===== config.mk =====
export PLATFORM = ihp-sg13g2
export DESIGN_NAME = game_ctrl
export DESIGN_NICKNAME = d
export VERILOG_FILES = /design/src/rtl/game_ctrl.sv
export SDC_FILE = /design/constraint.sdc
export NUM_CORES = 1
export LEC_CHECK = 0
export CORE_MARGIN = 20
export CORE_UTILIZATION = 55
export CTS_BUF_LIST = sg13g2_buf_4
export DETAILED_ROUTE_END_ITERATION = 10
export DONT_BUFFER_PORTS = 1
export PLACE_DENSITY = 0.73
export SETUP_SLACK_MARGIN = 0.3
export SLEW_MARGIN = 15
export SYNTH_ARGS = -nofsm -noshare
export SYNTH_HDL_FRONTEND = slang
export SYNTH_SLANG_ARGS = --single-unit

===== constraint.sdc =====
create_clock -name clk -period 1.45 [get_ports clk]
set_input_delay 0 -clock clk [delete_from_list [all_inputs] [get_ports clk]]
set_output_delay 0 -clock clk [all_outputs]
set_load 0.005 [all_outputs]

===== src/rtl/game_ctrl.sv =====
// Game sequencer: TITLE/PLAY/PAUSE/OVER state machine with round timer, life counters and
// winner decision, feeding the VGA renderer's state word.
module game_ctrl #(
  parameter int unsigned FRAMES_PER_SEC = 60,
  parameter int unsigned ROUND_SEC      = 99,
  parameter int unsigned TIMER_W        = 7,
  parameter int unsigned START_LIVES    = 3,
  parameter int unsigned LIVES_W        = 2
) (
  input  logic               clk,
  input  logic               rst,
  input  logic               i_start,
  input  logic               i_pause,
  input  logic               i_frame_tick,
  input  logic               i_hit_p1,
  input  logic               i_hit_p2,
  output logic [1:0]         o_state,
  output logic               o_game_en,
  output logic [TIMER_W-1:0] o_timer,
  output logic [LIVES_W-1:0] o_p1_lives,
  output logic [LIVES_W-1:0] o_p2_lives,
  output logic [1:0]         o_winner
);

  localparam int unsigned FrameW = (FRAMES_PER_SEC > 1) ? $clog2(FRAMES_PER_SEC) : 1;
  localparam logic [FrameW-1:0]  FrameLast = FrameW'(FRAMES_PER_SEC - 1);
  localparam logic [TIMER_W-1:0] TimerInit = TIMER_W'(ROUND_SEC);
  localparam logic [LIVES_W-1:0] LivesInit = LIVES_W'(START_LIVES);

  typedef enum logic [1:0] {
    StTitle = 2'b00,
    StPlay  = 2'b01,
    StPause = 2'b10,
    StOver  = 2'b11
  } state_e;

  localparam logic [1:0] WinNone = 2'b00;
  localparam logic [1:0] WinP1   = 2'b01;
  localparam logic [1:0] WinP2   = 2'b10;
  localparam logic [1:0] WinDraw = 2'b11;

  state_e             state_q, state_d;
  logic               game_en_q, game_en_d;
  logic [TIMER_W-1:0] timer_q, timer_d;
  logic [LIVES_W-1:0] p1_q, p1_d, p2_q, p2_d;
  logic [1:0]         winner_q, winner_d;
  logic [FrameW-1:0]  frame_q, frame_d;
  logic               start_prev_q, pause_prev_q;

  logic               start_e, pause_e;
  logic [LIVES_W-1:0] p1_play, p2_play;
  logic [TIMER_W-1:0] timer_play;
  logic [FrameW-1:0]  frame_play;

  assign start_e = i_start & ~start_prev_q;
  assign pause_e = i_pause & ~pause_prev_q;

  // Post-update PLAY values; the end-of-round decision looks at these, not the old state.
  always_comb begin
    p1_play    = p1_q;
    p2_play    = p2_q;
    timer_play = timer_q;
    frame_play = frame_q;
    if (i_hit_p1 && (p1_q != '0)) p1_play = p1_q - 1'b1;
    if (i_hit_p2 && (p2_q != '0)) p2_play = p2_q - 1'b1;
    if (i_frame_tick) begin
      if (frame_q == FrameLast) begin
        frame_play = '0;
        if (timer_q != '0) timer_play = timer_q - 1'b1;
      end else begin
        frame_play = frame_q + 1'b1;
      end
    end
  end

  always_comb begin
    state_d  = state_q;
    timer_d  = timer_q;
    p1_d     = p1_q;
    p2_d     = p2_q;
    winner_d = winner_q;
    frame_d  = frame_q;
    unique case (state_q)
      StTitle: begin
        if (start_e) begin
          state_d  = StPlay;
          timer_d  = TimerInit;
          p1_d     = LivesInit;
          p2_d     = LivesInit;
          frame_d  = '0;
          winner_d = WinNone;
        end
      end
      StPlay: begin
        timer_d = timer_play;
        p1_d    = p1_play;
        p2_d    = p2_play;
        frame_d = frame_play;
        if ((p1_play == '0) && (p2_play == '0)) begin
          state_d  = StOver;
          winner_d = WinDraw;
        end else if (p1_play == '0) begin
          state_d  = StOver;
          winner_d = WinP2;
        end else if (p2_play == '0) begin
          state_d  = StOver;
          winner_d = WinP1;
        end else if (timer_play == '0) begin
          state_d = StOver;
          if (p1_play > p2_play)      winner_d = WinP1;
          else if (p2_play > p1_play) winner_d = WinP2;
          else                        winner_d = WinDraw;
        end else if (pause_e) begin
          state_d = StPause;
        end
      end
      StPause: begin
        if (pause_e) state_d = StPlay;
      end
      StOver: begin
        if (start_e) state_d = StTitle;
      end
      default: state_d = StTitle;
    endcase
    game_en_d = (state_d == StPlay);
  end

  always_ff @(posedge clk or posedge rst) begin
    if (rst) begin
      state_q      <= StTitle;
      game_en_q    <= 1'b0;
      timer_q      <= TimerInit;
      p1_q         <= LivesInit;
      p2_q         <= LivesInit;
      winner_q     <= WinNone;
      frame_q      <= '0;
      start_prev_q <= 1'b1;
      pause_prev_q <= 1'b1;
    end else begin
      state_q      <= state_d;
      game_en_q    <= game_en_d;
      timer_q      <= timer_d;
      p1_q         <= p1_d;
      p2_q         <= p2_d;
      winner_q     <= winner_d;
      frame_q      <= frame_d;
      start_prev_q <= i_start;
      pause_prev_q <= i_pause;
    end
  end

  assign o_state    = state_q;
  assign o_game_en  = game_en_q;
  assign o_timer    = timer_q;
  assign o_p1_lives = p1_q;
  assign o_p2_lives = p2_q;
  assign o_winner   = winner_q;

endmodule

==> results.ini, run 1 <==
[worst_hold_path]
hp-class=input port to asynchronous set/reset pin

[worst_setup_path]
path_cells=nand3b_1 -> nor3_2 -> or2_2 -> nand3_1 -> nor4_2 -> a21o_1 -> o21ai_1
crit_path_start_kind=register
critical_path.max_stage_delay_ns=0.24
crit_fanout=4
cp_top_family=simple AND/OR/NAND/NOR gates
worstPathArrival_ns=1.39
crit_path_end_kind=register
critPathBufInv=0
required_ns=1.53
crit_slowest_cell=nor4_2
critical_path_class=register to register

[logic_synthesis]
ys_top_cells_by_area=dfrbpq_1 (47%), o21ai_1 (12%), a21oi_1 (5.5%)
synth_most_common_cell=o21ai_1
synth_flop_cell=dfrbpq_1
synth_top_area_share_pct=47.4
synth_area_sq_um=2480
ys_top_cells_by_count=o21ai_1 (32), dfrbpq_1 (24), inv_1 (19)
yosysSeqAreaShare_pct=47.4
ys_types=27
synth_nets=178
synth_top_cell_by_area=dfrbpq_1
yosysWarnings=1
ys_ff_latch=24
netlist_instances=171
syn_area_per_cell_sq_um=14.5

[sta]
worst_hold_slack_ns=0.0109
drv_slew=0
slew_headroom_pct=86.6
rsz0062_at_grt=true
tightestPinTransition_ns=0.335
fmax_ghz=0.763
fin_crit_ns=1.31
setup_viol=0
finalHoldViolations=0
fin_skew_ns=0.00387
finalCritPeriodShare_pct=90.4
tns_ns=0
drv_fanout=0

[power_and_ir_drop]
seqPwrFrac_pct=60.0
intPower_mw=1.46
powerDensity_nw_per_um2=703
swShare_pct=28.5
power.switching_mw=0.584
p_leak_nw=100
p_clk_share_pct=13.6
ir_worst_vdd_v=0.00534
finalPower_mw=2.05
p_comb_share_pct=26.4

[cells_and_area]
drive_gt1_share_pct=13.0
final_cell_area_sq_um=2910
antenna_cells=0
layout.nets=221
multiInputGateArea_sq_um=1220
syn_to_final_growth_pct=17.3
fill_cells=218
seqCellArea_sq_um=1190

[route]
viasPerCell=6.47
wl_per_cell_microns=23.5
drt_iter0_drc=73
wl_microns=5060
detail-route-antenna-nets=0
first_pass_iters=4
vias=1391
drc_errors=0

[floorplan]
die_x_microns=107
rows=17
io_pins=23
die_y_microns=107
n_tap_cell=0
core_sq_um=4290
start_util_pct=57.9
fp.dieArea_sq_um=11500

[grt]
grt.overflow.total=0
grt.total_usage_pct=6.46
grt_max_degree=9
grt_pass1_vias=1291
antenna_found_initial=0
grt_pass1_wl_microns=8060

[cts]
numCtsBuffers=5
htree_levels=2
clk_latency_ns=0.19
root_buffer=buf_4
cts_sinks=24
path_clk_slew_ns=0.05
cts_tree=built
clockBufferDepth=2

[placed_design]
place.gp.congestion=0.520
io_buffers=0
hpwl_microns=3530
dpl_cell_area_sq_um=2550

[run]
cap_violations=0

[status]
status=complete, no violations

==> layout by cell type, fill, tap and decap left out, types with 3 or more instances in the layout <==
cell | synthesis | routed
nor3_1 | 11 | 10
nand3_1 | 4 | 4
o21ai_1 | 32 | 32
nor2_2 | 1 | 3
nor2_1 | 13 | 11
buf_4 | 0 | 5
dlygate4sd3_1 | 0 | 4
dfrbpq_2 | 0 | 9
nand2b_1 | 6 | 6
a21o_1 | 5 | 5
inv_1 | 19 | 22
buf_2 | 0 | 3
nand2_1 | 17 | 15
and2_1 | 4 | 4
or2_1 | 3 | 3
nand2_2 | 1 | 3
dfrbpq_1 | 24 | 15
buf_1 | 1 | 30
a21oi_1 | 15 | 15
==> worst paths after layout <==
| kind | startpoint | to | slack [ns] | depth (start not counted) |
|---|---|---|---|---|
| worst min-delay path | rst | frame_q[5] | 0.01 | 1 |
| min in group clk | i_hit_p2 | o_p2_lives[0] | 0.01 | 2 |
| worst max-delay path | frame_q[2] | o_winner[1] | 0.14 | 7 |
| worst max register to register | frame_q[2] | o_winner[1] | 0.14 | 7 |
| max in group asynchronous | rst | o_p1_lives[0] | 1.14 | 2 |
| worst min register to register | o_winner[0] | o_winner[0] | 0.32 | 2 |
==> power groups by stage <==
stage / registers, mW / logic (mW) / clock network, mW
after detailed placement: 1.25 / 0.461 / 0
final: 1.23 / 0.540 / 0.278
after global routing: 1.25 / 0.606 / 0.311
after CTS: 1.23 / 0.506 / 0.285
after floorplan: 1.21 / 0.349 / 0
after global placement: 1.24 / 0.448 / 0
==> repair_timing <==
item	in CTS	in global routing
pin swaps	14	9
hold buffers	4	0
gates cloned	0	0
endpoints found under the setup margin	8	12
endpoints found under the hold margin	6	0
setup buffers	14	9
resized for setup	9	4
==> through the flow <==
stage          setup WS, ns  utilization (%)  instances
2_1_floorplan         0.162                -        171
3_3_place_gp          0.125             59.6        180
3_5_place_dp         0.0929             59.6        180
4_1_cts               0.147             66.1        206
5_1_grt              0.0261             67.9        215
6_report              0.140             67.9        215
==> layer usage <==
layer | wire, microns | vias to the layer above | track usage, % | part of all wire [%]
Metal3 | 1960 | 60 | 8.79 | 39
Metal2 | 2820 | 633 | 18.3 | 56
Metal1 | - | 698 | - | -
Metal4 | 272 | 0 | 0 | 5.4
Metal5 | 0 | - | 0 | 0
==> area by class of cell <==
| type | count | area share [%] |
|---|---|---|
| Clock buffer | 5 | 2.49 |
| Clock inverter | 3 | 0.561 |
| Inverter | 19 | 3.55 |
| Multi-Input combinational cell | 127 | 41.8 |
| Sequential cell | 24 | 40.9 |
| Timing Repair Buffer | 37 | 10.7 |
==> sequential cells by signal (all words and copies together) (netlist names) <==
name,flops
o_p2_lives,2
o_game_en,1
o_winner,2
start_prev_q,1
o_state,2
frame_q,6
pause_prev_q,1
o_timer,7
o_p1_lives,2
==> kinds of logic after synthesis <==
family	share of synthesized area, %
flip-flops	47.4
AO/OA/AOI/OAI	21.3
multiplexers	1.54
buffers and inverters	4.46
AND/OR/NAND/NOR	25.3
No activity file was read; power rests on OpenSTA's default activity.
==> run 2, diff against run 1 <==
--- a/config.mk
+++ b/config.mk
@@ -5,12 +5,11 @@
 export SDC_FILE = /design/constraint.sdc
 export NUM_CORES = 1
 export LEC_CHECK = 0
-export CORE_MARGIN = 20
-export CORE_UTILIZATION = 55
+export CORE_MARGIN = 22
+export CORE_UTILIZATION = 43
 export CTS_BUF_LIST = sg13g2_buf_4
 export DETAILED_ROUTE_END_ITERATION = 10
 export DONT_BUFFER_PORTS = 1
-export PLACE_DENSITY = 0.73
 export SETUP_SLACK_MARGIN = 0.3
 export SLEW_MARGIN = 15
 export SYNTH_ARGS = -nofsm -noshare
==> run 2 against run 1 <==
Against the previous run:
- sequential share of layout area is 1.4 points higher
- sequential power hardly changed
- final area is 4.1% lower
- largest cell class unchanged
- via count is 6.8% lower
==> results.ini, run 2 (synthesis gave the netlist of run 1 again) <==
[status]
status=complete, no violations

[floorplan]
start_util_pct=45.6
io_pins=23
die_x_microns=120
core_sq_um=5450
die_y_microns=120
n_tap_cell=0
rows=19
fp.dieArea_sq_um=14400

[sta]
finalCritPeriodShare_pct=94.7
tns_ns=0
rsz0062_at_grt=true
setup_slack_ns=0.0770
fin_crit_ns=1.37
fin_skew_ns=0.00549
finalHoldViolations=0
slew_headroom_pct=88.0
tightestPinTransition_ns=0.301
drv_slew=0
drv_fanout=0
fmax_ghz=0.728
setup_viol=0

[worst_setup_path]
crit_fanout=4
crit_path_start_kind=register
r2r-start=frame_q[2]
crit_path_end_kind=register
path_cells=nand3b_1 -> nor3_2 -> nand2_2 -> mux2_1 -> nor4_2 -> nor2_2 -> a221oi_1
crit_slowest_cell=nor4_2
critical_path.max_stage_delay_ns=0.22
r2r_cells=7
worst_r2r_endpoint=o_state[1]
worstPathArrival_ns=1.42
r2r_slack_ns=0.08
critical_path_class=register to register
required_ns=1.50

[power_and_ir_drop]
ir_worst_vdd_v=0.00603
power.switching_mw=0.576
p_comb_share_pct=25.3
p_clk_share_pct=14.1
swShare_pct=28.5
powerDensity_nw_per_um2=724
p_leak_nw=176
intPower_mw=1.45
seqPwrFrac_pct=60.6
finalPower_mw=2.02

[cells_and_area]
syn_to_final_growth_pct=12.5
largest_reg_flops=7
drive_gt1_share_pct=10.5
antenna_cells=0
layout_common_cells=o21ai_1 (32), inv_1 (21), dfrbpq_1 (20)
layout.nets=206
mostFrequentLayoutCell=o21ai_1

[grt]
grt.overflow.total=0
grt_pass1_vias=1245
use_metal3_pct=7.15
grt.metal2_usage_pct=12.8
grt.total_usage_pct=4.80
grt_pass1_wl_microns=7690
grt.busiest_layer=Metal2
metal4_usage_pct=0
grt_max_degree=9
antenna_found_initial=0

[route]
detail-route-antenna-nets=0
wl_per_cell_microns=24.1
first_pass_iters=4
viasPerCell=6.48
drt_iter0_drc=82
wl_microns=4830
vias=1296
drc_errors=0

[cts]
clk_latency_ns=0.20
path_clk_slew_ns=0.04
clockBufferDepth=2
cts_tree=built
htree_levels=2
cts_sinks=24
numCtsBuffers=5
root_buffer=buf_4

[worst_hold_path]
hp-class=input port to register
hold_depth=2
min_delay_worst_endpoint=o_p1_lives[0]
hold_start=i_hit_p1

[run]
cap_violations=0

[placed_design]
io_buffers=0
place.gp.congestion=0.490
hpwl_microns=3740
dpl_worst_slack_ns=0.0414

[run 2: cell count changes in the layout (fill, tap and decap cells not counted), sizes merged]
cell and change:
dlygate4sd3 +1, buf -16
[run 2: how the worst max path moves through the flow]
stage	start	to	slack, ns	depth (start not counted)
after floorplan	frame_q[0]	o_winner[0]	0.16	7
after global placement	frame_q[0]	o_state[1]	0.13	7
after detailed placement	frame_q[0]	o_state[0]	0.04	7
after CTS	frame_q[2]	o_winner[0]	0.1	8
after global routing	frame_q[2]	o_state[0]	0.001	7
final	frame_q[2]	o_state[1]	0.08	7
[run 2: layout make-up]
class / count / area (sq um)
Inverter: 19 / 105
Sequential cell: 24 / 1180
Fill cell: 329 / 2650
Multi-Input combinational cell: 127 / 1210
Timing Repair Buffer: 22 / 207
Clock buffer: 5 / 72.6
Clock inverter: 3 / 16.3
[run 2: metal layers]
| layer | wire length [microns] | up-vias |
|---|---|---|
| Metal3 | 2030 | 25 |
| Metal5 | 0 | - |
| Metal1 | - | 664 |
| Metal4 | 97 | 0 |
| Metal2 | 2700 | 607 |
[run 2: stage by stage]
step                hold slack, ns  cell area, sq um  instances  util [%]
floorplan                   0.0508              2490        171         -
global placement            0.0537              2550        180      46.9
detailed placement          0.0537              2550        180      46.9
CTS                        0.00104              2770        199      50.9
global route               0.00525              2790        200      51.3
finish                      0.0128              2790        200      51.3
[run 2: power groups by stage]
stage,sequential (mW),combinational [mW],clock [mW]
3_5_place_dp,1.25,0.465,0
2_1_floorplan,1.21,0.349,0
3_3_place_gp,1.25,0.440,0
4_1_cts,1.23,0.509,0.298
5_1_grt,1.25,0.579,0.316
6_report,1.23,0.511,0.286
[run 2: repair_timing]
item                                    CTS  global route
hold buffers                              5             0
endpoints found under the hold margin     6             0
endpoints found under the setup margin    9            16
resized for setup                         1             6
setup buffers                             6             1
pin swaps                                 6             2
[run 2: worst max-delay path: cells and delay by family (launching register included)]
kind / cells / cell delay (ns)
flops: 1 / 0.19
compound gates: 1 / 0.15
simple gates: 5 / 0.72
mux: 1 / 0.17
==> run 3, diff against run 2 <==
==> constraint.sdc (replaced) <==
create_clock -name clk -period 1.45 [get_ports clk]
set_input_delay 0 -clock clk [delete_from_list [all_inputs] [get_ports clk]]
set_output_delay 0 -clock clk [all_outputs]
set_load 0.1 [all_outputs]
==> run 3 against run 2 <==
Against the previous run:
- non-clock buffer count increased by 14
- critical path depth is the same
- die area did not move
- sequential power about the same
- cell count is 7.0% higher
- first-iteration DRC count increased by 24%
- highest routed layer unchanged
- via count increased by 5.1%
- largest power group unchanged
==> results.ini, run 3 (synthesis gave the netlist of run 1 again) <==
[sta]
finalHoldViolations=0
fin_skew_ns=0.00347
drv_fanout=0
rsz0062_at_grt=true
slew_headroom_pct=82.0
finalCritPeriodShare_pct=95.9
fmax_ghz=0.719
fin_crit_ns=1.39
tightestPinTransition_ns=0.450
setup_viol=0
drv_slew=0
setup_slack_ns=0.0589

[floorplan]
die_y_microns=120
core_sq_um=5450
rows=19
start_util_pct=45.6
io_pins=23
die_x_microns=120
fp.dieArea_sq_um=14400
n_tap_cell=0

[power_and_ir_drop]
p_comb_share_pct=36.9
intPower_mw=1.47
power.switching_mw=0.983
ir_worst_vdd_v=0.00686
p_clk_share_pct=11.7
powerDensity_nw_per_um2=846
p_leak_nw=168
swShare_pct=40.1
seqPwrFrac_pct=51.5
finalPower_mw=2.45

[worst_setup_path]
crit_fanout=4
crit_path_end_kind=register
worstPathArrival_ns=1.45
crit_path_start_kind=register
critical_path_class=register to register
required_ns=1.50

[cells_and_area]
largest_reg_flops=7
multiInputGateArea_sq_um=1210
antenna_cells=0
seqCellArea_sq_um=1190
final_cell_area_sq_um=2900
drive_gt1_share_pct=10.7
fill_cells=326
layout_common_cells=o21ai_1 (32), buf_1 (31), inv_1 (20)
layout.nets=220
syn_to_final_growth_pct=16.8
fin_cells=214
mostFrequentLayoutCell=o21ai_1

[cts]
cts_sinks=24
cts_tree=built
numCtsBuffers=5
path_clk_slew_ns=0.05
clk_latency_ns=0.19
htree_levels=2
clockBufferDepth=2
root_buffer=buf_4

[grt]
antenna_found_initial=0
grt_max_degree=9
grt.overflow.total=0
grt_pass1_wl_microns=7870
grt_pass1_vias=1289
grt.total_usage_pct=4.92

[placed_design]
place_inst=191
io_buffers=0
dpl_worst_slack_ns=0.0519
place.gp.congestion=0.485
dpl_cell_area_sq_um=2640
hpwl_microns=3750

[status]
status=complete, no violations

[route]
wl_per_cell_microns=23.4
first_pass_iters=4
detail-route-antenna-nets=0
viasPerCell=6.36
wl_microns=5010
drc_errors=0
drt_iter0_drc=102
vias=1362

[run]
cap_violations=0

[worst_hold_path]
hp-class=input port to register

run 3: critical path, cell delays in order (launching register included):
cell,delay (ns)
dfrbpq_2,0.19
nand3b_1,0.16
nor3_2,0.19
nand2_2,0.08
mux2_1,0.16
nor4_2,0.24
nor2_2,0.10
a221oi_1,0.15
run 3: area by class of cell:
cell class              instances  share of cell area (%)
clock buffers                   5                    2.50
inverters                      19                    3.69
flip-flops and latches         24                    41.0
clock inverters                 3                   0.563
multi-input cells             127                    41.7
repair buffers                 36                    10.6
run 3: routing by layer:
layer   vias to the layer above  GRT usage [%]  wire length [microns]
Metal1                      693              -                      -
Metal2                      639           13.2                   2780
Metal3                       30           7.25                   2090
Metal4                        0              0                    139
Metal5                        -              0                      0
run 3: path summary, 6_finish.rpt:
| path | slack (ns) | from | endpoint | cells after the start |
|---|---|---|---|---|
| setup / recovery | 0.06 | frame_q[2] | o_state[0] | 7 |
| hold / removal | 0.02 | i_start | o_p1_lives[1] | 3 |
| setup reg to reg | 0.06 | frame_q[2] | o_state[0] | 7 |
| hold reg to reg | 0.31 | o_winner[1] | o_winner[1] | 2 |
| max in group asynchronous | 1.08 | rst | o_timer[1] | 2 |
| min in group asynchronous | 0.08 | rst | o_state[1] | 1 |
run 3: per-stage QoR:
stage          TNS (ns)  hold slack, ns  util (%)
6_report              0          0.0196      53.2
5_1_grt         -0.0517          0.0205      53.2
4_1_cts               0         0.00445      52.8
3_5_place_dp          0          0.0570      48.5
3_3_place_gp          0          0.0542      48.5
2_1_floorplan         0          0.0508         -
run 3: timing repair:
| item | 4_1_cts | 5_1_grt |
|---|---|---|
| setup endpoints to repair | 8 | 13 |
| hold buffers | 4 | 1 |
| gates resized for setup | 3 | 1 |
| setup buffers | 9 | 1 |
| pin swaps | 7 | 3 |
| hold endpoints to repair | 6 | 1 |
run 3: power groups by stage:
| stage | Clock, mW | Sequential, mW | Combinational, mW |
|---|---|---|---|
| detailed placement | 0 | 1.28 | 0.874 |
| finish | 0.286 | 1.26 | 0.904 |
| global placement | 0 | 1.27 | 0.861 |
| global route | 0.319 | 1.28 | 0.965 |
| CTS | 0.296 | 1.26 | 0.903 |
| floorplan | 0 | 1.42 | 0.549 |
